## config.mk

```make
export PLATFORM = asap7
export DESIGN_NAME = dds_ctrl
export DESIGN_NICKNAME = d
export VERILOG_FILES = /design/src/rtl/dds_pkg.sv /design/src/rtl/dds_drain_cnt.sv /design/src/rtl/dds_ctrl.sv
export SDC_FILE = /design/constraint.sdc
export NUM_CORES = 1
export LEC_CHECK = 0
export BUFFER_PORTS_ARGS = -buffer_cell BUFx3_ASAP7_75t_R
export CAP_MARGIN = 20
export CORE_UTILIZATION = 49
export CORNER = WC
export DETAILED_ROUTE_END_ITERATION = 10
export PLACE_DENSITY = 0.78
export SLEW_MARGIN = 30
export SYNTH_ARGS = -nofsm -noshare
export SYNTH_HDL_FRONTEND = slang
export SYNTH_HIERARCHICAL = 1
export SYNTH_MINIMUM_KEEP_SIZE = 0
export SYNTH_SLANG_ARGS = --single-unit
```

## constraint.sdc

```tcl
# times in ps, capacitances in fF
create_clock -name clk -period 365 [get_ports clk]
set_input_delay 36.5 -clock clk [delete_from_list [all_inputs] [get_ports clk]]
set_output_delay 36.5 -clock clk [all_outputs]
set_load 2 [all_outputs]
```

## src/rtl/dds_pkg.sv

```systemverilog
// Shared definitions for the DDS sequencer: default table/word geometry,
// pipeline drain latency and the sequencer state encoding.
package dds_pkg;

  localparam int DDS_DEPTH    = 64;  // coefficient table entries
  localparam int DDS_AW       = 6;   // table index width, DEPTH = 2**AW
  localparam int DDS_DW       = 48;  // coefficient word width
  localparam int DDS_FW       = 16;  // fcw / offset width
  localparam int DDS_PIPE_LAT = 8;   // CORDIC pipeline drain cycles

  typedef enum logic [1:0] {
    IDLE  = 2'd0,
    LOAD  = 2'd1,
    RUN   = 2'd2,
    DRAIN = 2'd3
  } dds_ctrl_state_t;

endpackage

```

## src/rtl/dds_drain_cnt.sv

```systemverilog
// Pipeline drain down-counter. A load pulse presets the count; while enabled
// it counts down to zero and holds there. done is high at zero.
module dds_drain_cnt #(
  parameter int W        = 4,
  parameter int LOAD_VAL = 7
) (
  input  logic clk,
  input  logic reset,
  input  logic load,
  input  logic en,
  output logic done
);

  logic [W-1:0] cnt;

  // Preset on load, otherwise decrement while enabled and not yet at zero.
  always_ff @(posedge clk or negedge reset) begin
    if (!reset) begin
      cnt <= '0;
    end else if (load) begin
      cnt <= W'(LOAD_VAL);
    end else if (en && (cnt != '0)) begin
      cnt <= cnt - 1'b1;
    end
  end

  assign done = (cnt == '0);

endmodule

```

## src/rtl/dds_ctrl.sv

```systemverilog
// Sequencer for the pipelined CORDIC sine generator: loads the coefficient
// table, enables the pipeline, applies fcw/offset retunes and drains the
// pipeline on stop. Every output is a flop.
// Optional build macro DDS_CTRL_CKSUM_EN adds an XOR checksum over the
// loaded image (ports ld_cksum / cksum_err); a mismatch keeps loaded low.
module dds_ctrl
  import dds_pkg::*;
#(
  parameter int DEPTH    = DDS_DEPTH,
  parameter int AW       = DDS_AW,
  parameter int DW       = DDS_DW,
  parameter int FW       = DDS_FW,
  parameter int PIPE_LAT = DDS_PIPE_LAT
) (
  input  logic          clk,
  input  logic          reset,
  input  logic          load_start,
  input  logic          ld_valid,
  input  logic [DW-1:0] ld_data,
  output logic          ld_ready,
  input  logic          run_req,
  input  logic          freq_valid,
  input  logic [FW-1:0] freq_fcw,
  input  logic [FW-1:0] freq_off,
  output logic          freq_ready,
  output logic          wen,
  output logic [AW-1:0] index_wri,
  output logic [DW-1:0] D,
  output logic          cen,
  output logic [FW-1:0] fcw,
  output logic [FW-1:0] offset,
  output logic          loaded,
  output logic          running,
`ifdef DDS_CTRL_CKSUM_EN
  input  logic [DW-1:0] ld_cksum,
  output logic          cksum_err,
`endif
  output logic          busy
);

  localparam int CW = $clog2(PIPE_LAT) + 1;

  dds_ctrl_state_t state;
  logic [AW-1:0]   wr_idx;
  logic            drain_load;
  logic            drain_done;
  logic            ld_fire;
  logic            last_word;
`ifdef DDS_CTRL_CKSUM_EN
  logic [DW-1:0]   cksum_acc;
`endif

  assign ld_fire    = ld_valid && ld_ready;
  assign last_word  = (wr_idx == AW'(DEPTH - 1));
  assign drain_load = (state == RUN) && !run_req;

  // Drain counter preset to PIPE_LAT-1 on entry so DRAIN lasts PIPE_LAT cycles.
  dds_drain_cnt #(
    .W        (CW),
    .LOAD_VAL (PIPE_LAT - 1)
  ) u_drain_cnt (
    .clk   (clk),
    .reset (reset),
    .load  (drain_load),
    .en    (state == DRAIN),
    .done  (drain_done)
  );

  // Sequencer FSM; status outputs are registered from the next state so they
  // line up with the state they describe.
  // NOTE: non-blocking (<=) throughout so every flop samples pre-edge values.
  always_ff @(posedge clk or negedge reset) begin
    if (!reset) begin
      state      <= IDLE;
      wr_idx     <= '0;
      wen        <= 1'b0;
      index_wri  <= '0;
      D          <= '0;
      cen        <= 1'b0;
      fcw        <= '0;
      offset     <= '0;
      loaded     <= 1'b0;
      running    <= 1'b0;
      busy       <= 1'b0;
      ld_ready   <= 1'b0;
      freq_ready <= 1'b0;
`ifdef DDS_CTRL_CKSUM_EN
      cksum_acc  <= '0;
      cksum_err  <= 1'b0;
`endif
    end else begin
      wen <= 1'b0;
      unique case (state)
        IDLE: begin
          if (load_start) begin
            state      <= LOAD;
            loaded     <= 1'b0;
            wr_idx     <= '0;
            ld_ready   <= 1'b1;
            busy       <= 1'b1;
            freq_ready <= 1'b0;
`ifdef DDS_CTRL_CKSUM_EN
            cksum_acc  <= '0;
            cksum_err  <= 1'b0;
`endif
          end else if (run_req && loaded) begin
            state      <= RUN;
            cen        <= 1'b1;
            running    <= 1'b1;
            freq_ready <= 1'b1;
          end else begin
            freq_ready <= 1'b1;
          end
        end
        LOAD: begin
          if (ld_fire) begin
            wen       <= 1'b1;
            D         <= ld_data;
            index_wri <= wr_idx;
            wr_idx    <= wr_idx + 1'b1;
`ifdef DDS_CTRL_CKSUM_EN
            cksum_acc <= cksum_acc ^ ld_data;
`endif
            if (last_word) begin
              state      <= IDLE;
              ld_ready   <= 1'b0;
              busy       <= 1'b0;
              freq_ready <= 1'b1;
`ifdef DDS_CTRL_CKSUM_EN
              if ((cksum_acc ^ ld_data) == ld_cksum) begin
                loaded <= 1'b1;
              end else begin
                cksum_err <= 1'b1;
              end
`else
              loaded     <= 1'b1;
`endif
            end
          end
        end
        RUN: begin
          if (!run_req) begin
            state      <= DRAIN;
            cen        <= 1'b0;
            running    <= 1'b0;
            busy       <= 1'b1;
            freq_ready <= 1'b0;
          end
        end
        DRAIN: begin
          if (drain_done) begin
            state      <= IDLE;
            busy       <= 1'b0;
            freq_ready <= 1'b1;
          end
        end
        default: state <= IDLE;
      endcase

      // fcw and offset share one enable so the generator never sees a half retune.
      if (freq_valid && freq_ready) begin
        fcw    <= freq_fcw;
        offset <= freq_off;
      end
    end
  end

endmodule

```

==> results of run 1 <==
[kinds of logic (layout without fill, tap and decap cells)]
group	Yosys count	count (layout)	synth area share, %
flip-flops	104	104	57.9
AO/OA/AOI/OAI	115	115	16.6
buffers and inverters	130	445	9.80
AND/OR/NAND/NOR	119	119	15.6
other	2	104	0.128
[per-layer routing]
layer | vias up | track usage (%) | share of wire, %
M6 | 0 | 0 | 0
M7 | - | 0 | 0
M2 | 3019 | 22.2 | 33
M5 | 0 | 5.02 | 6.3
M3 | 410 | 22.5 | 51
M1 | 2152 | - | -
M4 | 117 | 3.19 | 9.9
[flip-flops by register name, summed over array words and instances (netlist names), 2 cells and up]
signal	flops
D	48
fcw	16
offset	16
index_wri	6
wr_idx	6
u_drain_cnt/cnt	4
state	2
[what timing repair did]
| item | in CTS | in global routing |
|---|---|---|
| pin swaps | 0 | 1 |
| hold endpoints to repair | 102 | 1 |
| gates cloned | 0 | 0 |
| setup endpoints to repair | 2 | 7 |
| setup buffers | 0 | 2 |
| hold buffers | 116 | 1 |
| resized for setup | 3 | 1 |
[tightest hold or removal path, stage by stage]
cell	delay [ps]
BUFx2	21
BUFx4	35
BUFx2	65
[how the worst max path moves through the flow]
stage	from	endpoint	slack, ps	cells past startpoint
2_1_floorplan	state[1]$_DFFE_PN0P_	wr_idx[1]$_DFFE_PN0P_	13	6
3_3_place_gp	state[1]$_DFFE_PN0P_	loaded$_DFFE_PN0P_	8	5
3_5_place_dp	state[1]$_DFFE_PN0P_	loaded$_DFFE_PN0P_	5	5
4_1_cts	state[1]$_DFFE_PN0P_	loaded$_DFFE_PN0P_	2	5
5_1_grt	state[1]$_DFFE_PN0P_	loaded$_DFFE_PN0P_	-8	5
6_report	state[1]$_DFFE_PN0P_	wr_idx[4]$_DFFE_PN0P_	7	6
[final cells by class]
type	instances	share of cell area, %
multi-input cells	234	21.6
flip-flops and latches	104	38.7
repair buffers	324	26.4
clock inverters	3	0.258
clock buffers	13	1.55
tie cells	104	4.47
well taps	86	2.46
inverters	105	4.58
[power by group]
part / internal (W) / switching, W
Sequential: 0.000431 / 0.0000582
Clock: 0.0000655 / 0.0000839
Combinational: 0.000369 / 0.000327
Total: 0.000865 / 0.000469
[cells in the final DEF (no fill, tap or decap)]
master,netlist,layout
AND2x2,50,50
BUFx2,10,135
OAI21x1,3,3
AOI21x1,4,4
BUFx5,0,2
AND5x1,1,1
INVx2,1,2
DFFASRHQNx1,104,104
OA211x2,7,7
BUFx8,0,1
NAND2x1,11,11
INVx4,0,2
BUFx10,0,3
AND3x1,7,7
INVx3,1,1
INVx5,0,1
NOR2x1,34,34
OA21x2,8,8
AOI211x1,1,1
AND4x1,1,1
AO32x1,1,1
AND3x4,1,1
OR4x1,1,1
AO22x1,1,1
BUFx6f,0,6
AO21x1,49,49
BUFx4,0,10
INVx1,103,102
OR2x2,4,4
AO21x2,41,41
OR3x1,8,8
BUFx3,15,180
OR4x2,1,1
TIEHIx1,2,104
[cells in the mapped netlist, types with 7 or more instances]
master,number
AND2x2,50
BUFx3,15
AO21x1,49
OA21x2,8
OR3x1,8
BUFx2,10
DFFASRHQNx1,104
AO21x2,41
AND3x1,7
NAND2x1,11
OA211x2,7
INVx1,103
NOR2x1,34
[stage by stage]
stage          area [um2]  std cells  utilization, %
5_1_grt               102        973            74.9
6_report              102        973            74.9
3_5_place_dp         91.3        838            67.1
4_1_cts               102        970            74.7
3_3_place_gp         91.3        838            67.1
2_1_floorplan        72.6        572               -
==> run summary, run 1 <==
In this run the deepest clock path goes through 2 buffers. Across all register-to-register paths, the minimum setup slack is 7 ps. In this run the worst path has a maximum fanout of 13. The tools report the number of levels the H-tree was split into as 3. The worst setup path is launched from a flop. The detailed router finished its first iteration with 119 violations. The tools report the number of inserted filler cells in the final layout as 631.

Yosys attributes the largest share of cell area to DFFASRHQNx1, INVx1, AND2x2. Clock latency reported for the late side of the worst-skew pair: 96 ps. For this run, design rule violations remaining after detail routing come to 0. For this design the ratio of total power to cell area is 13,100 mW/mm2. The number of hold-slack violations in the final timing report was 0.

Number of vias in the routed layout: 5,698. The tools report the post-route antenna net violation count as 0. Clock tree synthesis inserted a total of 9 buffers.

The number of pins exceeding their max-slew limit in the final report is 0, and the fraction of final layout cells with drive strength greater than 1 is 51.3%. For this run, the slowest stage of the critical path takes 99 ps. The top cell type by area accounts for 57.9% of the synthesized area.

The routability-driven placement congestion ratio was 0.563. The critical path goes through INVx2 -> OR4x2 -> INVx4 -> BUFx6f -> AND3x1 -> AO21x2. TritonCTS built the clock tree. The worst setup path is captured at a flop.

After routing, the total negative slack on setup checks comes to 0 ps. The final critical-path share of the clock period was 98.0%. The tools report the critical path arrival as 427 ps. The cell sitting at the root of the clock tree is a BUFx4.

Port buffering added 178 buffers. Detailed placement finished with a half-perimeter wire length of 1150 um. The max-cap violation count is 0, and the clock skew is 6.38 ps. The width of the chip was 13.8 um; the count of cell types in the netlist was 27. In this run the static leakage power is 1100 nW. The area growth from synthesis to layout is 49.5%.

In this run the vertical extent of the chip is 13.8 um. Derived from the worst setup path, the maximum achievable clock frequency is 2.80 GHz. The final layout contains 968 nets. In this run, synthesis produced a sequential element count of 104. Entering global routing, the biggest net connects 59 pins.

Number of vias per cell: 5.86. STA puts the critical path data required time at 434 ps. The first global-routing pass estimated 2660 um of wire. Dividing the detail-routed wire length by the instance count gives 1.69 um. For the pin with the worst max-slew slack, the measured transition is 133 ps.

The tools report the M3 wirelength from detailed routing as 834 um. Row count: 43. In the synthesized netlist the dominant register cell turns out to be DFFASRHQNx1. Among all stages on the critical path, the largest delay is contributed by DFFASRHQNx1. Setup repair after global routing could not meet its margin everywhere. After detailed routing, the wire length on M2 is 544 um.

The overall power of the completed layout is 0.00134 W, and the total of endpoints with negative setup slack in the final report is 0. Hold is met by 7.84 ps. For the worst ir drop on vdd, the log shows 0.00559 V. The cell family contributing the most delay on the critical path was simple AND/OR/NAND/NOR gates.

Dividing the synthesized area by the synthesized cell count gives 0.145 um2. The floorplan step defined a die boundary enclosing 190 um2. The setup path with the least slack is of type reg -> reg. For this run the aggregate overflow at the end of global routing stands at 0. The run gives 163 um as the amount of wire on M4 after detailed routing. The repair_antennas step left the layout with diodes totalling 0. The final wirelength is 1650 um.

Summing all flip-flop and latch instances after layout gives 39.4 um2. The summed instance area of the synthesized netlist is 68.1 um2, and the final critical-path required period is 358 ps. The core region is 136 um2. The path category of the worst min-delay check is in -> async. Prior to clock tree synthesis, the placed netlist has a worst setup slack of 5.34 ps. The first detailed-routing pass ran for 4 iterations. Part of the Yosys area used for sequential elements: 57.9%. The top-level I/O count came out at 179. Measured in cells, the most critical reg-to-reg path has a length of 6. The critical path buffer and inverter count was 3. The clock-pin transition on the worst setup and hold timing paths is 43 ps. The capture point of the worst reg-to-reg path was wr_idx[4]$_DFFE_PN0P_.

The run gives 7.45 ps as the post-layout worst setup margin. The Yosys step of the flow raised 33 warnings. The tools report the initial core utilization as 50.1%.

The flow ran to the end, and the final reports show no timing, DRC or antenna violations. Summing all multi-input logic gate instances after layout gives 22.0 um2. Measured against its own limit, the worst slew margin works out to 58.4%.

The cell type with the largest total area after synthesis was DFFASRHQNx1. In the synthesized netlist the async set-or-reset flop fraction comes to 100%. The logs give 10.7% for the total routing resource utilization after global routing and 104 for the clock sink total. The tools report the number of global-route vias before repair as 5,628. The source of the worst register-to-register timing path is state[1]$_DFFE_PN0P_. After technology mapping, the gate count stands at 470.
Power figures use the tool's default switching activity.
==> run 2, diff against run 1 <==
--- a/config.mk
+++ b/config.mk
@@ -10,6 +10,8 @@
 export CORE_UTILIZATION = 49
 export CORNER = WC
 export DETAILED_ROUTE_END_ITERATION = 10
+export GPL_ROUTABILITY_DRIVEN = 0
+export MAX_ROUTING_LAYER = M5
 export PLACE_DENSITY = 0.78
 export SLEW_MARGIN = 30
 export SYNTH_ARGS = -nofsm -noshare
==> run summary, run 2 (synthesis gave the netlist of run 1 again) <==
The run gives 0.000873 W (+0.85%) as the internal power. The final wirelength came out at 1600 um (-2.6%). The diode insertion count for antenna repair is 0 (unchanged), and the static leakage power is 1100 nW (about the same).

Clock sink total: 104 (unchanged). The critical path in this run is classified as reg -> reg. The worst ir drop on vdd is 0.00577 V (+3.2%), and the floorplan die height is 13.8 um (unchanged). The tools report the largest net degree at the start of global routing as 59 (unchanged). Number of pins exceeding their max-slew limit in the final report: 0 (unchanged). D holds more flip-flops than any other register. The quantity of I/O buffers inserted on ports is 178 (unchanged), and the final critical-path required period is 361 ps (+3.35 ps). The top-level I/O count was 179 (unchanged). TritonCTS built the clock tree. The logs give 0 (unchanged) for the total of endpoints with negative setup slack in the final report and 0 (unchanged) for the count of unresolved DRC violations after routing.

Number of flip-flops in the largest register: 48 (unchanged). The worst setup path is captured at a flop. The worst setup path is launched from a flop. The tree is rooted in a BUFx4.

Core utilization of the finished layout: 74.9% (about the same). The number of search-and-repair iterations in the first detailed-routing pass is 4 (unchanged). Setup repair after global routing could not meet its margin everywhere. The tools report the number of vias in the routed layout as 5,647 (-0.90%). The switching portion of total power works out to 34.6% (-0.50 points).

The capture point of the worst reg-to-reg path was wr_idx[4]$_DFFE_PN0P_. The run finished with clean final reports. The area growth from synthesis to layout works out to 49.4% (about the same).

The wire length of the first global-routing pass was 2610 um (-2.1%). The post-route antenna net violation count was 0 (unchanged). The run gives 0 (unchanged) as the max-cap violation count. The largest registers in the layout are D (48), fcw (16), offset (16).

The row count was 43 (unchanged). The tools report the number of hold-slack violations in the final timing report as 0 (unchanged). The top cell types in the final layout, fill and taps aside, are BUFx3, BUFx2, DFFASRHQNx1, TIEHIx1, INVx1.

The tightest slew margin relative to the limit was 55.0% (-3.4 points). The logs give 0.000463 W (-1.4%) for the total net switching power and 6.54 ps (+0.165 ps) for the clock skew. The relative contribution of combinational cells to total power was 51.9% (-0.3 points); the transition time at the pin with the least slew margin was 144 ps (+10.9 ps). The most common cell after layout, fill and taps aside was BUFx3. The worst-path maximum fanout is 13 (unchanged), and the half-perimeter wire length of the detailed placement result is 1150 um (about the same). The final critical-path share of the clock period is 98.9% (+0.92 points), and the width of the chip is 13.8 um (unchanged).

The run gives 50.1% (unchanged) as the initial core utilization. The run gives 3 (unchanged) as the number of levels the H-tree was split into. The clock share of power came out at 11.5% (+0.3 points). The clock-pin transition on the worst setup and hold timing paths is 42 ps (about the same). The critical path arrival is 429 ps (+2 ps). The area enclosed by the die boundary was 190 um2 (unchanged).

The startpoint identified for the worst register-to-register timing path is state[1]$_DFFE_PN0P_. The logs give 2.77 GHz (-0.93%) for the fmax and 142 (+19%) for the number of design-rule violations left by the first detailed-router iteration. The sequential power share is 36.6% (about the same), and the routed length per placed instance is 1.65 um (-2.4%). For the final net count, the log shows 966 (-0.21%). The run gives 5,614 (-0.25%) as the number of global-route vias before repair.

Number of buffers created by CTS: 9 (unchanged). The tightest min-delay check is of the in -> async type. The number of vias per cell is 5.82 (-0.69%). The cell count of the worst reg-to-reg path came out at 6 (unchanged). The number of standard cells in the final layout excluding fillers is 971 (-0.21%), and the residual overflow from global routing is 0 (unchanged). The total routing resource utilization after global routing is 13.7% (+2.9 points). The register-to-register path setup slack came out at 4 ps (-3 ps).

Overall power of the completed layout: 0.00134 W (about the same). Fraction of final layout cells with drive strength greater than 1: 51.2% (-0.11 points). The number of instances in the placed design came out at 838 (unchanged). The logs give 4.11 ps (-3.35 ps) for the post-layout worst setup margin and 433 ps (-2 ps) for the required time at the endpoint of the critical path. The worst slack after detailed placement was 4.59 ps (-0.753 ps); the power density over the cells was 13,100 mW/mm2 (about the same). The clock latency reported for the late side of the worst-skew pair was 95 ps (about the same). The area inside the core boundary was 136 um2 (unchanged). The run gives 2 (unchanged) as the maximum root-to-sink buffer count.
-- run 2: through the flow --
step           TNS (ps)  hold WS, ps  area [um2]
6_report              0         10.4         102
5_1_grt           -28.8         7.58         102
4_1_cts               0         3.00         102
3_5_place_dp          0         54.9        91.3
3_3_place_gp          0         54.7        91.3
2_1_floorplan         0         8.25        72.6
-- run 2: layer usage --
metal	wire (um)	GRT usage, %	up-vias
M1	-	-	2148
M2	541	21.5	2984
M3	799	22.1	404
M4	163	3.11	111
M5	99	4.73	0
M6	0	-	0
M7	0	-	-
-- run 2: what timing repair did --
| action | 4_1_cts | 5_1_grt |
|---|---|---|
| setup buffers | 0 | 0 |
| pin swaps | 0 | 1 |
| endpoints found under the hold margin | 102 | 1 |
| endpoints found under the setup margin | 2 | 22 |
| resized for setup | 3 | 1 |
| hold buffers | 116 | 1 |
-- run 2: worst max-delay path by stage --
stage / start / endpoint / slack [ps]
2_1_floorplan: state[1]$_DFFE_PN0P_ / wr_idx[1]$_DFFE_PN0P_ / 13
6_report: state[1]$_DFFE_PN0P_ / wr_idx[4]$_DFFE_PN0P_ / 4
5_1_grt: state[1]$_DFFE_PN0P_ / wr_idx[4]$_DFFE_PN0P_ / -6
3_3_place_gp: state[1]$_DFFE_PN0P_ / loaded$_DFFE_PN0P_ / 7
3_5_place_dp: state[1]$_DFFE_PN0P_ / loaded$_DFFE_PN0P_ / 5
4_1_cts: state[1]$_DFFE_PN0P_ / loaded$_DFFE_PN0P_ / 3
-- run 2: power groups by stage --
stage / clock network [W] / logic, W / registers [W]
2_1_floorplan: 0 / 0.000426 / 0.000495
3_3_place_gp: 0 / 0.000665 / 0.000494
3_5_place_dp: 0 / 0.000672 / 0.000497
4_1_cts: 0.000156 / 0.000693 / 0.000489
5_1_grt: 0.000163 / 0.000725 / 0.000495
6_report: 0.000154 / 0.000694 / 0.000489
-- run 2: area by class of cell --
class,count,area [um2]
Clock buffer,15,1.87
Tie cell,104,4.55
Clock inverter,1,0.0875
Tap cell,86,2.51
Timing Repair Buffer,322,26.8
Sequential cell,104,39.4
Inverter,105,4.67
Multi-Input combinational cell,234,22.0
Fill cell,629,34.2
-- run 2: critical path, stage by stage (launching register included) --
cell and delay [ps]:
DFFASRHQNx1 99, INVx2 17, OR4x2 76, INVx4 33, BUFx6f 42, AND3x1 38
AO21x2 24
==> run 3, diff against run 2 <==
--- a/config.mk
+++ b/config.mk
@@ -7,7 +7,7 @@
 export LEC_CHECK = 0
 export BUFFER_PORTS_ARGS = -buffer_cell BUFx3_ASAP7_75t_R
 export CAP_MARGIN = 20
-export CORE_UTILIZATION = 49
+export CORE_UTILIZATION = 47
 export CORNER = WC
 export DETAILED_ROUTE_END_ITERATION = 10
 export GPL_ROUTABILITY_DRIVEN = 0
==> constraint.sdc (replaced) <==
# times in ps, capacitances in fF
create_clock -name clk -period 295 [get_ports clk]
set_input_delay 29.5 -clock clk [delete_from_list [all_inputs] [get_ports clk]]
set_output_delay 29.5 -clock clk [all_outputs]
set_load 2 [all_outputs]
==> run summary, run 3 (synthesis gave the netlist of run 1 again) <==
The logs give -51.7 ps (-56.3 ps) for the worst slack after detailed placement and 104 (unchanged) for the clock sink total. The number of global-route vias before repair was 5,647 (+0.59%). The largest registers in the layout are D (48), fcw (16), offset (16). The number of buffers created by CTS is 9 (unchanged), and the clock-pin transition on the worst setup and hold timing paths is 43 ps (about the same). The run gives 0 (unchanged) as the max-cap violation count.

The clock skew is 6.80 ps (+0.259 ps), and the cell count of the worst reg-to-reg path is 6 (unchanged). The number of pins exceeding their max-slew limit in the final report is 0 (unchanged), and the count of unresolved DRC violations after routing is 0 (unchanged). The post-layout worst setup margin is -57.3 ps (-61.4 ps).

Transition time at the pin with the least slew margin: 155 ps (+11.2 ps). Most common cell after layout, fill and taps aside: BUFx3. The worst register-to-register path begins at state[1]$_DFFE_PN0P_.

The quantity of I/O buffers inserted on ports was 178 (unchanged). The cell at the root of the clock tree is BUFx4. The logs give 5,975 (+5.8%) for the number of vias in the routed layout and 0 (unchanged) for the post-route antenna net violation count. The number of design-rule violations left by the first detailed-router iteration was 172 (+21%). Fraction of final layout cells with drive strength greater than 1: 54.9% (+3.7 points). Setup repair after global routing could not meet its margin everywhere. The number of levels the H-tree was split into came out at 3 (unchanged). Final critical-path required period: 352 ps (-8.62 ps). Path category of the worst min-delay check: in -> reg. The initial core utilization came out at 47.9% (-2.2 points). Final net count: 1,030 (+6.6%). The capture point of the worst reg-to-reg path was wr_idx[5]$_DFFE_PN0P_. Worst-path maximum fanout: 12 (-1). The footprint of the flip-flops and latches was 39.4 um2 (unchanged). The overall power of the completed layout is 0.00176 W (+32%). The run gives 0 (unchanged) as the residual overflow from global routing.

The register-to-register path setup slack is -57 ps (-61 ps), and the required time at the endpoint of the critical path is 364 ps (-69 ps). The final reports fail on setup timing. The type of the setup path with the least slack is reg -> reg. The number of vias per cell works out to 5.76 (-0.93%).

The total routing resource utilization after global routing is 13.7% (+0.049 points), and the number of search-and-repair iterations in the first detailed-routing pass is 3 (-1). The run gives 179 (unchanged) as the top-level I/O count. In the layout the commonest cells are BUFx3, BUFx2, DFFASRHQNx1, TIEHIx1, INVx1. The row count is 44 (+2.3%), and the critical path arrival is 421 ps (-8 ps). The logs give 76.2% (+1.3 points) for the core utilization of the finished layout and 72 (+72) for the total of endpoints with negative setup slack in the final report. The tools report the end point of the most critical hold path as fcw[12]$_DFFE_PN0P_. STA classifies the critical path endpoint as a flop. The tools report the area taken by multi-input logic gates as 23.2 um2 (+5.8%).

The number of flip-flops in the largest register works out to 48 (unchanged). The wire length of the first global-routing pass was 2680 um (+2.6%). The final critical-path share of the clock period came out at 119% (+21 points).

D holds more flip-flops than any other register. Cell depth of the worst hold path: 4. TritonCTS built the clock tree. The floorplan die height was 14.0 um (+1.8%); the number of standard cells in the final layout excluding fillers was 1,037 (+6.8%). The tools report the static leakage power as 1230 nW (+13%). The startpoint identified for the worst hold timing path is freq_fcw[12].

The tools report the number of hold-slack violations in the final timing report as 0 (unchanged). In this run the worst setup path begins at state[1]$_DFFE_PN0P_. The M3 wirelength from detailed routing was 893 um (+12%); the routed length per placed instance was 1.70 um (+2.7%).

The run gives 34 (-42%) as the largest net degree at the start of global routing. Startpoint type of the worst setup path: a flop. The logs give 0 (unchanged) for the diode insertion count for antenna repair and 1760 um (+9.7%) for the final wirelength.

The logs give 0.00458 V (-21%) for the worst ir drop on vdd and 142 um2 (+4.7%) for the area inside the core boundary. The amount of wire on M4 after detailed routing is 204 um (+25%), and the half-perimeter wire length of the detailed placement result is 1160 um (+1.4%). The clock latency reported for the late side of the worst-skew pair was 96 ps (about the same).

The tools report the number of instances in the placed design as 858 (+2.4%). The run finished, with violations left. The post-route M2 wirelength was 562 um (+3.9%).

The fmax came out at 2.84 GHz (+2.4%). The power density over the cells was 16,200 mW/mm2 (+24%); the tightest slew margin relative to the limit was 51.4% (-3.5 points). Number of inserted filler cells in the final layout: 592 (-5.9%).

Width of the chip: 14.0 um (+1.8%). The area enclosed by the die boundary came out at 197 um2 (+3.6%). Maximum root-to-sink buffer count: 2 (unchanged).

The area growth from synthesis to layout came out at 59.2%.
[run 3: cell count changes in the layout (fill, tap and decap cells not counted), sizes merged]
cell  previous run  this run
BUF            337       399
INV            106       108
[run 3: timing repair]
item                                   4_1_cts  5_1_grt
hold buffers                               119       11
pin swaps                                    3        1
setup endpoints to repair                   76      107
endpoints found under the hold margin      115       11
resized for setup                           19        8
setup buffers                                5       28
[run 3: critical path, stage by stage (launching register included)]
cell and delay, ps:
DFFASRHQNx1 100, INVx2 17, OR4x2 74, INVx4 27, BUFx12f 33, OA211x2 40, OA21x2 30
[run 3: metrics by stage]
step	instance area (um2)	hold WS [ps]	TNS (ps)
6_report	109	6.62	-3184
5_1_grt	109	0.224	-3739
4_1_cts	105	0.141	-3050
3_5_place_dp	93.6	64.0	-2808
3_3_place_gp	93.6	63.7	-2655
2_1_floorplan	73.7	1.25	-3145
[run 3: power by group]
part	switching (W)	internal (W)	total, W
clock network	0.000104	0.0000811	0.000185
logic	0.000443	0.000532	0.000976
registers	0.0000648	0.000533	0.000598
total	0.000612	0.00115	0.00176
[run 3: how the worst max path moves through the flow]
stage,depth (start not counted),slack [ps],endpoint
after detailed placement,6,-52,index_wri[2]$_DFFE_PN0P_
after CTS,6,-54,wr_idx[5]$_DFFE_PN0P_
after global placement,6,-50,index_wri[1]$_DFFE_PN0P_
after global routing,6,-63,wr_idx[5]$_DFFE_PN0P_
final,6,-57,wr_idx[5]$_DFFE_PN0P_
after floorplan,6,-57,wr_idx[1]$_DFFE_PN0P_
[run 3: area by class of cell]
cell class,count,area share [%]
clock buffer,13,1.45
multi-input combinational,234,21.4
sequential,104,36.3
timing repair buffer,386,29.7
clock inverter,3,0.242
tie,104,4.19
inverter,105,4.35
tap,88,2.36
[run 3: routing by layer]
metal | part of all wire [%] | global-route usage (%) | up-vias
M1 | - | - | 2276
M2 | 32 | 21.9 | 3126
M3 | 51 | 22.7 | 462
M4 | 12 | 2.93 | 111
M5 | 5.6 | 3.89 | 0
M6 | 0 | - | 0
M7 | 0 | - | -
